==> src/rtl/cnn1d_pkg.sv <==
`default_nettype none
// ============================================================================
// Module   : cnn1d_pkg
// Purpose  : Shared fixed-point constants, types and helper functions for the
//            cnn1d compute units and the shared multiplier arbiter.
// Contents : DATA_WIDTH, FRACTION, LPM_PIPE_WIDTH, LPM_OUT_WIDTH, LPM_OUT_MSB,
//            fxp_t (signed DATA_WIDTH word), clog2().
// Revision : 1.0 - initial release
// ============================================================================
package cnn1d_pkg;

  localparam int DATA_WIDTH     = 12;
  localparam int FRACTION       = 9;
  localparam int LPM_PIPE_WIDTH = 4;
  localparam int LPM_OUT_WIDTH  = 2 * DATA_WIDTH;
  // Top bit of the DATA_WIDTH window kept from the full-width product.
  localparam int LPM_OUT_MSB    = LPM_OUT_WIDTH - 1 - (DATA_WIDTH - FRACTION);

  typedef logic signed [DATA_WIDTH-1:0] fxp_t;

  // Ceiling log2, never less than 1 so it can size a pointer register.
  function automatic int clog2(input int value);
    int r;
    r = 1;
    for (int i = 1; i < 31; i++) begin
      if ((1 << i) < value) r = i + 1;
    end
    return r;
  endfunction

endpackage
`default_nettype wire

==> src/rtl/fxp_mult_pipe.sv <==
`default_nettype none
// ============================================================================
// Module   : fxp_mult_pipe
// Purpose  : PIPE-deep signed DW x DW fixed-point multiplier carrying a valid
//            bit and a one-hot tag. The product window [DW+FRAC-1 -: DW] is
//            returned; ovf flags lost sign-extension bits.
// Macro    : CNN1D_MULT_SAT_EN - when defined, overflowing results saturate
//            to the most positive / most negative DW-bit value.
// Ports    : clk, rst        - clock, synchronous active-high reset
//            in_valid/in_tag - issue strobe and one-hot requester tag
//            in_a, in_b      - signed operands
//            out_valid       - one-hot result strobe (tag of the result)
//            out_data        - result, holds when out_valid is 0
//            out_ovf         - truncation lost significant bits
//            busy            - any pipeline stage holds a valid operation
// Revision : 1.0 - initial release
// ============================================================================
module fxp_mult_pipe
  import cnn1d_pkg::*;
#(
  parameter int DW   = DATA_WIDTH,
  parameter int FRAC = FRACTION,
  parameter int PIPE = LPM_PIPE_WIDTH,
  parameter int TW   = 4
) (
  input  logic                 clk,
  input  logic                 rst,
  input  logic                 in_valid,
  input  logic [TW-1:0]        in_tag,
  input  logic signed [DW-1:0] in_a,
  input  logic signed [DW-1:0] in_b,
  output logic [TW-1:0]        out_valid,
  output logic [DW-1:0]        out_data,
  output logic                 out_ovf,
  output logic                 busy
);

  localparam int PW = 2 * DW;     // full product width
  localparam int KW = PW - FRAC;  // product bits above the discarded fraction

  logic signed [DW-1:0] a_q;
  logic signed [DW-1:0] b_q;
  logic [PIPE-1:0]      valid_q;
  logic [TW-1:0]        tag_q [PIPE];

  // Stage 0 captures operands; valid/tag shift down the pipe with the data.
  always_ff @(posedge clk) begin
    if (in_valid) begin
      a_q <= in_a;
      b_q <= in_b;
    end
  end

  always_ff @(posedge clk) begin
    if (rst) begin
      for (int k = 0; k < PIPE; k++) begin
        valid_q[k] <= 1'b0;
        tag_q[k]   <= '0;
      end
    end else begin
      valid_q[0] <= in_valid;
      tag_q[0]   <= in_tag;
      for (int k = 1; k < PIPE; k++) begin
        valid_q[k] <= valid_q[k-1];
        tag_q[k]   <= tag_q[k-1];
      end
    end
  end

  logic signed [PW-1:0] a_ext;
  logic signed [PW-1:0] b_ext;
  logic signed [PW-1:0] prod_full;
  logic signed [KW-1:0] prod_0;
  logic signed [KW-1:0] prod_last;

  assign a_ext     = {{DW{a_q[DW-1]}}, a_q};
  assign b_ext     = {{DW{b_q[DW-1]}}, b_q};
  assign prod_full = a_ext * b_ext;
  // The fraction bits below the result window are never needed, so only the
  // upper KW bits are carried through the remaining stages.
  assign prod_0    = KW'(prod_full >>> FRAC);

  generate
    if (PIPE == 1) begin : g_no_delay
      assign prod_last = prod_0;
    end else begin : g_delay
      logic signed [KW-1:0] prod_q [1:PIPE-1];
      always_ff @(posedge clk) begin
        prod_q[1] <= prod_0;
        for (int k = 2; k < PIPE; k++) begin
          prod_q[k] <= prod_q[k-1];
        end
      end
      assign prod_last = prod_q[PIPE-1];
    end
  endgenerate

  // Bits from the product MSB down to the result MSB must all agree,
  // otherwise the DW-bit window cannot represent the value.
  logic [KW-DW:0] upper;
  logic           ovf_w;
  logic [DW-1:0]  data_w;

  assign upper = prod_last[KW-1:DW-1];
  assign ovf_w = !((&upper) || !(|upper));

  always_comb begin
    data_w = prod_last[DW-1:0];
`ifdef CNN1D_MULT_SAT_EN
    if (ovf_w) begin
      data_w = prod_last[KW-1] ? {1'b1, {(DW-1){1'b0}}} : {1'b0, {(DW-1){1'b1}}};
    end
`endif
  end

  always_ff @(posedge clk) begin
    if (rst) begin
      out_valid <= '0;
      out_data  <= '0;
      out_ovf   <= 1'b0;
    end else begin
      out_valid <= valid_q[PIPE-1] ? tag_q[PIPE-1] : '0;
      out_ovf   <= valid_q[PIPE-1] & ovf_w;
      if (valid_q[PIPE-1]) out_data <= data_w;
    end
  end

  assign busy = |valid_q;

endmodule
`default_nettype wire

==> src/rtl/mult_share_arbiter.sv <==
`default_nettype none
// ============================================================================
// Module   : mult_share_arbiter
// Purpose  : Round-robin sharing of one pipelined fixed-point multiplier among
//            N_REQ requesters. At most one issue per cycle; each result is
//            tagged one-hot with its requester and appears PIPE cycles later.
// Macro    : CNN1D_MULT_SAT_EN - saturate overflowing results (see
//            fxp_mult_pipe); latency and ovf are unchanged.
// Ports    : clk, rst   - clock, synchronous active-high reset
//            en         - grant enable (in-flight work still drains when low)
//            req_valid  - per-requester operand valid
//            req_a/b    - packed operands, requester i at [i*DW +: DW]
//            req_ready  - one-hot grant
//            res_valid  - one-hot result strobe
//            res_data   - shared result, qualified by res_valid
//            busy       - any operation in flight
//            ovf        - result truncation lost significant bits
// Revision : 1.0 - initial release
// ============================================================================
module mult_share_arbiter
  import cnn1d_pkg::*;
#(
  parameter int N_REQ = 4,
  parameter int PIPE  = LPM_PIPE_WIDTH,
  parameter int DW    = DATA_WIDTH,
  parameter int FRAC  = FRACTION
) (
  input  logic                clk,
  input  logic                rst,
  input  logic                en,
  input  logic [N_REQ-1:0]    req_valid,
  input  logic [N_REQ*DW-1:0] req_a,
  input  logic [N_REQ*DW-1:0] req_b,
  output logic [N_REQ-1:0]    req_ready,
  output logic [N_REQ-1:0]    res_valid,
  output logic [DW-1:0]       res_data,
  output logic                busy,
  output logic                ovf
);

  localparam int PTR_W = clog2(N_REQ);

  logic [PTR_W-1:0] rr_ptr;
  logic [PTR_W-1:0] grant_idx;
  logic [PTR_W-1:0] cand_idx;
  logic [N_REQ-1:0] grant;
  logic             found;
  int               cand;

  // Search starts just after the last granted requester and wraps, so the
  // most recent winner has lowest priority on the next cycle.
  always_comb begin
    grant     = '0;
    grant_idx = '0;
    cand_idx  = '0;
    found     = 1'b0;
    cand      = 0;
    if (en && !rst) begin
      for (int off = 1; off <= N_REQ; off++) begin
        cand = int'(rr_ptr) + off;
        if (cand >= N_REQ) cand = cand - N_REQ;
        cand_idx = PTR_W'(cand);
        if (!found && req_valid[cand_idx]) begin
          found           = 1'b1;
          grant[cand_idx] = 1'b1;
          grant_idx       = cand_idx;
        end
      end
    end
  end

  assign req_ready = grant;

  always_ff @(posedge clk) begin
    if (rst) begin
      rr_ptr <= PTR_W'(N_REQ - 1);
    end else if (found) begin
      rr_ptr <= grant_idx;
    end
  end

  logic signed [DW-1:0] a_sel;
  logic signed [DW-1:0] b_sel;

  always_comb begin
    a_sel = '0;
    b_sel = '0;
    for (int i = 0; i < N_REQ; i++) begin
      if (grant[i]) begin
        a_sel = req_a[i*DW +: DW];
        b_sel = req_b[i*DW +: DW];
      end
    end
  end

  fxp_mult_pipe #(
    .DW   (DW),
    .FRAC (FRAC),
    .PIPE (PIPE),
    .TW   (N_REQ)
  ) u_mult (
    .clk       (clk),
    .rst       (rst),
    .in_valid  (found),
    .in_tag    (grant),
    .in_a      (a_sel),
    .in_b      (b_sel),
    .out_valid (res_valid),
    .out_data  (res_data),
    .out_ovf   (ovf),
    .busy      (busy)
  );

endmodule
`default_nettype wire

==> config.mk <==
export PLATFORM = asap7
export DESIGN_NAME = mult_share_arbiter
export DESIGN_NICKNAME = d
export VERILOG_FILES = /design/src/rtl/cnn1d_pkg.sv /design/src/rtl/fxp_mult_pipe.sv /design/src/rtl/mult_share_arbiter.sv
export SDC_FILE = /design/constraint.sdc
export NUM_CORES = 1
export LEC_CHECK = 0
export BUFFER_PORTS_ARGS = -buffer_cell BUFx3_ASAP7_75t_R
export CORE_ASPECT_RATIO = 0.75
export CORE_UTILIZATION = 30
export CORNER = BC
export CTS_CLUSTER_SIZE = 40
export DETAILED_ROUTE_END_ITERATION = 8
export GPL_ROUTABILITY_DRIVEN = 0
export GPL_TIMING_DRIVEN = 0
export HOLD_SLACK_MARGIN = 5.0
export PLACE_DENSITY = 0.59
export SKIP_CTS_REPAIR_TIMING = 1
export SYNTH_ARGS = -nofsm -noshare
export SYNTH_HDL_FRONTEND = slang
export SYNTH_HIERARCHICAL = 1
export SYNTH_MINIMUM_KEEP_SIZE = 0
export SYNTH_SLANG_ARGS = --single-unit
==> constraint.sdc <==
# times in ps, capacitances in fF
create_clock -name clk -period 527 [get_ports clk]
set_input_delay 26.35 -clock clk [delete_from_list [all_inputs] [get_ports clk]]
set_output_delay 26.35 -clock clk [all_outputs]
set_load 2 [all_outputs]
==> impl_metrics.tcl, run 1 <==
set metrics [dict create \
    synth-seq-cells 108 \
    fmax_mhz 1870 \
    antenna_cells 0 \
    busiest_layer "M2" \
    core_area_um2 455 \
    cts_buffer_depth 2 \
    start_util_pct 30.4 \
    path_cells "BUFx6f > BUFx12f > OR2x2 > FAx1 > FAx1 > INVx1 > FAx1 > INVx1 > FAx1 > INVx1 > FAx1 > BUFx3 > OR2x6 > MAJx2 > MAJx2 > MAJx2 > OA21x2 > MAJx2 > INVx1 > MAJx2 > AOI211x1 > AOI21x1 > AND3x2" \
    wl_mm 2.78 \
    use_m2_pct 15.4 \
    p_int_uw 855 \
    num_vias 9445 \
    cts_tree "built" \
    viasPerCell 6.15 \
    die_x_um 26.8 \
    setup_ws_ps -8.46 \
    crit_slowest_cell "FAx1" \
    leakagePower_nw 129 \
    power_frac_seq_pct 34.8 \
    maxCapViolations 0 \
    finalSetupViolCount 2 \
    gr-total-overflow 0 \
    syn_area_um2 139 \
    drt_iter0_markers 233 \
    grt.total_usage_pct 5.99 \
    crit_path_end_kind "flop" \
    critPathKind "flop to flop" \
    synth.top_cell.area_share_pct 22.7 \
    powerDensity_nw_per_um2 7600 \
    outcome "finished with violations" \
    p_total_mw 1.29 \
    violations "setup timing" \
    tns_ps -11.3 \
    crit_path_start_kind "flop" \
    grt_pass1_wl_mm 4.34 \
    combPwrFrac_pct 48.6 \
    cts_buffers 9 \
    finalMaxSlewViolations 0 \
    cp.required_ps 563 \
    first_pass_iters 4 \
    use_m4_pct 3.10 \
    clk_pin_slew_ps 16 \
    finalHoldViolations 0 \
    dieArea_um2 553 \
    path_max_fanout 9 \
    ys_seq_area_share_pct 22.7 \
    pin_count 125 \
    slew_headroom_pct 71.4 \
    grt_max_degree 19 \
    yosysTopAreaCell "DFFHQNx1" \
    hold_path.class "input pin to flop" \
    area_delta_synth_final_pct 22.6 \
    fin_skew_ps 3.31 \
    power_frac_clock_pct 16.6 \
    p_sw_uw 437 \
    period_share_pct 102 \
    port_buffers 121 \
    drive_gt1_share_pct 42.1 \
    drc 0 \
    cpPeakStageDelay_ps 44 \
    avgSynthCellArea_um2 0.121 \
    synth_top_flop_cell "DFFHQNx1" \
    hpwl_mm 2.29 \
    htree_num_levels 3 \
    switching_share_pct 33.8 \
    dp.cells 1399 \
    async_reset_ff_share_pct 0 \
    postSynthCellCount 1142 \
    grt_pass1_vias 8560 \
    syn_nets 1358 \
    rsz0062_at_grt "yes" \
    tightest_slew_ps 91.6 \
    instances_no_fill 1535 \
    synth_cell_types 44 \
    synth_warnings 34 \
    cts_sinks 108 \
    die_y_um 20.6 \
    worstPathArrival_ps 571 \
    grt.m3_usage_pct 10.2 \
    final_nets 1610 \
    wl_per_cell_um 1.81 \
    cts_root_buffer "BUFx8" \
    min_period_ps 535 \
    synthTopCellsByArea "DFFHQNx1 (23%), FAx1 (17%), NOR2x1 (11%), INVx1 (7.8%), XNOR2x2 (4.9%)" \
    rows 68 \
    clk_latency_ps 45 \
    ant_nets 0 \
    peakVddDrop_mv 2.19 \
]
==> per-stage QoR <==
| step | hold WS, ps | utilization, % | worst slack, ps | area, um^2 |
|---|---|---|---|---|
| 2_1_floorplan | 28.2 | - | -29.0 | 140 |
| 3_3_place_gp | 28.2 | 33.9 | -76.9 | 154 |
| 3_5_place_dp | 28.4 | 33.9 | -81.0 | 154 |
| 4_1_cts | -4.77 | 34.5 | -77.1 | 157 |
| 5_1_grt | 5.50 | 37.3 | -25.4 | 170 |
| 6_report | 8.11 | 37.3 | -8.46 | 170 |
==> cells in the final DEF (no fill, tap or decap), types with 4 or more instances in the layout <==
| cell type | count |
|---|---|
| OA211x2 | 21 |
| BUFx8 | 9 |
| OR3x1 | 17 |
| MAJx2 | 28 |
| AO221x2 | 9 |
| OA21x2 | 16 |
| AND4x1 | 6 |
| NOR2x1 | 165 |
| NAND2x1 | 25 |
| BUFx12f | 7 |
| DFFHQNx1 | 103 |
| XNOR2x2 | 42 |
| INVx1 | 246 |
| OAI21x1 | 8 |
| XOR2x2 | 38 |
| AO21x1 | 45 |
| AND2x2 | 32 |
| AND3x1 | 14 |
| AOI211x1 | 4 |
| DFFHQNx2 | 5 |
| OR4x1 | 9 |
| BUFx2 | 19 |
| AO22x1 | 25 |
| FAx1 | 113 |
| AOI21x1 | 6 |
| OA22x2 | 5 |
| OA31x2 | 8 |
| OR2x2 | 37 |
| NOR2x2 | 7 |
| AO221x1 | 18 |
| BUFx4f | 10 |
| BUFx6f | 26 |
| BUFx3 | 242 |
==> cell type report <==
cell class / count / area, um^2
Tap cell: 136 / 3.97
Buffer: 63 / 8.08
Multi-Input combinational cell: 720 / 91.2
Timing Repair Buffer: 244 / 21.6
Clock buffer: 11 / 1.92
Sequential cell: 108 / 31.6
Fill cell: 2125 / 285
Inverter: 248 / 10.9
Clock inverter: 5 / 0.729
==> flip-flops by register name, indices dropped and copies added (netlist names) <==
signal                 count
u_mult/g_delay.prod_q     45
u_mult/tag_q              16
u_mult/a_q                12
u_mult/b_q                12
u_mult/out_data           12
u_mult/out_valid           4
u_mult/valid_q             4
rr_ptr                     2
u_mult/out_ovf             1
==> metal layers <==
metal | wire [um] | share of wire, %
M2 | 1210 | 44
M7 | 0 | 0
M5 | 32 | 1.2
M4 | 347 | 12
M3 | 1190 | 43
M6 | 0 | 0
==> cell usage after synthesis (all sizes together), types with 26 or more instances <==
cell type / number
AND2: 33
AO21: 45
AO22: 26
AO221: 27
BUF: 66
DFFHQN: 108
FA: 113
INV: 248
MAJ: 28
NAND2: 28
NOR2: 172
OR2: 39
XNOR2: 43
XOR2: 38
==> final timing paths <==
path,from,to,slack [ps],depth (start not counted)
max,u_mult/b_q[7],u_mult/g_delay.prod_q[0][14],-8,23
min,req_b[13],u_mult/b_q[1],8,3
max reg2reg,u_mult/b_q[7],u_mult/g_delay.prod_q[0][14],-8,23
min reg2reg,u_mult/g_delay.prod_q[0][7],u_mult/g_delay.prod_q[0][22],26,1
==> kinds of logic (layout without fill, tap and decap cells) <==
logic type / after synthesis / count (layout) / share of synthesized area [%]
AO/OA/AOI/OAI: 169 / 169 / 15.1
adder cells (fa/ha/maj): 141 / 141 / 19.3
AND/OR/NAND/NOR: 329 / 329 / 21.5
flip-flops: 108 / 108 / 22.7
buffers and inverters: 314 / 571 / 11.9
XOR/XNOR: 81 / 81 / 9.39
==> worst max-delay path: cells and delay by family, from the launching register on <==
kind / cells / cell delay, ps
flops: 1 / 39
simple gates: 3 / 58
compound gates: 3 / 40
fa+ha+maj: 10 / 290
buf+inv: 7 / 95
==> power groups by stage <==
stage / clock network (mW) / registers, mW / logic [mW]
2_1_floorplan: 0 / 0.460 / 0.444
3_3_place_gp: 0 / 0.462 / 0.504
3_5_place_dp: 0 / 0.462 / 0.508
4_1_cts: 0.219 / 0.451 / 0.508
5_1_grt: 0.227 / 0.452 / 0.655
6_report: 0.215 / 0.450 / 0.627
Note: power is estimated with default switching activity, not from simulation.
==> run 2, diff against run 1 <==
CELL_PAD_IN_SITES_DETAIL_PLACEMENT = 0   (was unset)
CELL_PAD_IN_SITES_GLOBAL_PLACEMENT = 1   (was unset)
PLACE_DENSITY = 0.69   (was 0.59)
==> run 2 against run 1 <==
The run still ends with setup timing unresolved. Sequential share of layout area grew 0.12 points. Combinational power shrank 2%. Wire length grew 1.5%. Power shrank 1.2%. Utilization shrank 0.23 points. Register-to-register slack is essentially flat. Global-route usage grew 0.14 points. Critical endpoint unchanged.
==> impl_metrics.tcl, run 2 (synthesized netlist as in run 1, its figures left out) <==
set metrics [dict create \
    outcome "finished with violations" \
    violations "setup timing" \
    layout_commonest_cell "INVx1" \
    m4WireLength_um 331 \
    start_util_pct 30.4 \
    drt_iter0_markers 252 \
    clk_pin_slew_ps 17 \
    cp.required_ps 564 \
    critPathKind "flop to flop" \
    drc 0 \
    finalHoldViolations 0 \
    port_buffers 121 \
    grt_pass1_vias 8627 \
    wl_per_cell_um 1.85 \
    die_y_um 20.6 \
    finalMaxSlewViolations 0 \
    reg_top3 "u_mult/g_delay.prod_q x45, u_mult/tag_q x16" \
    wl_mm 2.82 \
    hp-start "req_a[12]" \
    dieArea_um2 553 \
    rr_startpoint "u_mult/b_q[4]" \
    m3_length_mm 1.20 \
    cts_sinks 108 \
    powerDensity_nw_per_um2 7560 \
    rows 68 \
    wirelength_m2_mm 1.25 \
    largest_register_ffs 45 \
    p_total_mw 1.28 \
    peakVddDrop_mv 1.98 \
    tightest_slew_ps 89.7 \
    maxCapViolations 0 \
    cts_buffers 9 \
    utilization_pct 37.1 \
    cts_tree "built" \
    crit_path_start "u_mult/b_q[4]" \
    placed_cell_area_um2 154 \
    path_common_cell "MAJx2" \
    tns_ps -11.7 \
    core_area_um2 455 \
    leakagePower_nw 127 \
    final_cell_area_um2 169 \
    first_pass_iters 4 \
    finalSetupViolCount 3 \
    fillers 2249 \
    cp_top_family "adder cells" \
    worstPathArrival_ps 573 \
    crit_path_end_kind "flop" \
    num_vias 9439 \
    hold_path.class "input pin to flop" \
    grt_max_degree 20 \
    multi_input_area_um2 91.4 \
    path_buf_inv 6 \
    cts_root_buffer "BUFx8" \
    fmax_mhz 1870 \
    cpPeakStageDelay_ps 44 \
    setup_ws_ps -9.19 \
    path_max_fanout 6 \
    final_nets 1597 \
    viasPerCell 6.20 \
    clk_latency_ps 45 \
    mostFrequentLayoutCells "INVx1 (246), BUFx3 (230), NOR2x1 (162), FAx1 (113), DFFHQNx1 (103)" \
    die_x_um 26.8 \
    crit_path_start_kind "flop" \
    pin_count 125 \
    regArea_um2 31.6 \
    slew_headroom_pct 72.0 \
    min_period_ps 536 \
    period_share_pct 102 \
    cts_buffer_depth 2 \
    grt_pass1_wl_mm 4.40 \
    gr-total-overflow 0 \
    fin_skew_ps 3.03 \
    path_cells "BUFx6f > XNOR2x2 > OR2x2 > XNOR2x2 > FAx1 > INVx1 > FAx1 > INVx1 > FAx1 > INVx1 > FAx1 > BUFx3 > OR2x6 > MAJx2 > MAJx2 > MAJx2 > OA21x2 > MAJx2 > INVx1 > MAJx2 > AOI211x1 > AOI21x1 > AND3x2" \
    rsz0062_at_grt "yes" \
    hpwl_mm 2.34 \
    top_register "u_mult/g_delay.prod_q" \
    crit_slowest_cell "FAx1" \
    ant_nets 0 \
    grt.total_usage_pct 6.13 \
    antenna_cells 0 \
    htree_num_levels 3 \
    drive_gt1_share_pct 41.8 \
    area_delta_synth_final_pct 21.9 \
]
[run 2: cell types whose count changed in the layout (fill, tap and decap cells not counted), moves of 2 or more]
cell,change
BUFx12f,-2
NOR2x1,-3
BUFx4f,-3
BUFx3,-12
NOR2x2,+3
BUFx6f,+4
[run 2: path summary, 6_finish.rpt]
path / endpoint / slack [ps] / cells after the start
max: u_mult/g_delay.prod_q[0][14] / -9 / 23
min: u_mult/a_q[0] / 7 / 3
max reg2reg: u_mult/g_delay.prod_q[0][14] / -9 / 23
min reg2reg: u_mult/g_delay.prod_q[0][39] / 26 / 1
[run 2: final cells by class]
cell class | instances | share of cell area [%]
Clock buffer | 10 | 1.00
Tap cell | 136 | 2.35
Buffer | 63 | 4.61
Sequential cell | 108 | 18.7
Clock inverter | 6 | 0.639
Multi-Input combinational cell | 720 | 54.1
Timing Repair Buffer | 231 | 12.1
Inverter | 248 | 6.44
[run 2: worst min-delay path, cell delays in order]
cell	delay (ps)
BUFx3	10
AO221x1	15
AO21x1	13
[run 2: metal layers]
metal  up-vias  part of all wire, %  global-route usage [%]
M1        3766                    -                       -
M2        5200                   44                    16.0
M3         428                   43                    10.2
M4          45                   12                    3.21
M5           0                  1.2                   0.870
M6           0                    0                       0
M7           -                    0                       0
[run 2: where the power goes]
| group | total [mW] | internal, mW | switching [mW] |
|---|---|---|---|
| clock | 0.210 | 0.0922 | 0.118 |
| sequential | 0.450 | 0.427 | 0.0226 |
| combinational | 0.617 | 0.317 | 0.300 |
[run 2: metrics by stage]
step	instances	hold slack, ps	worst slack (ps)
after floorplan	1142	28.2	-29.0
after global placement	1399	28.2	-80.1
after detailed placement	1399	28.4	-83.9
after CTS	1415	-4.60	-80.9
after global routing	1522	5.04	-26.6
final	1522	7.01	-9.19
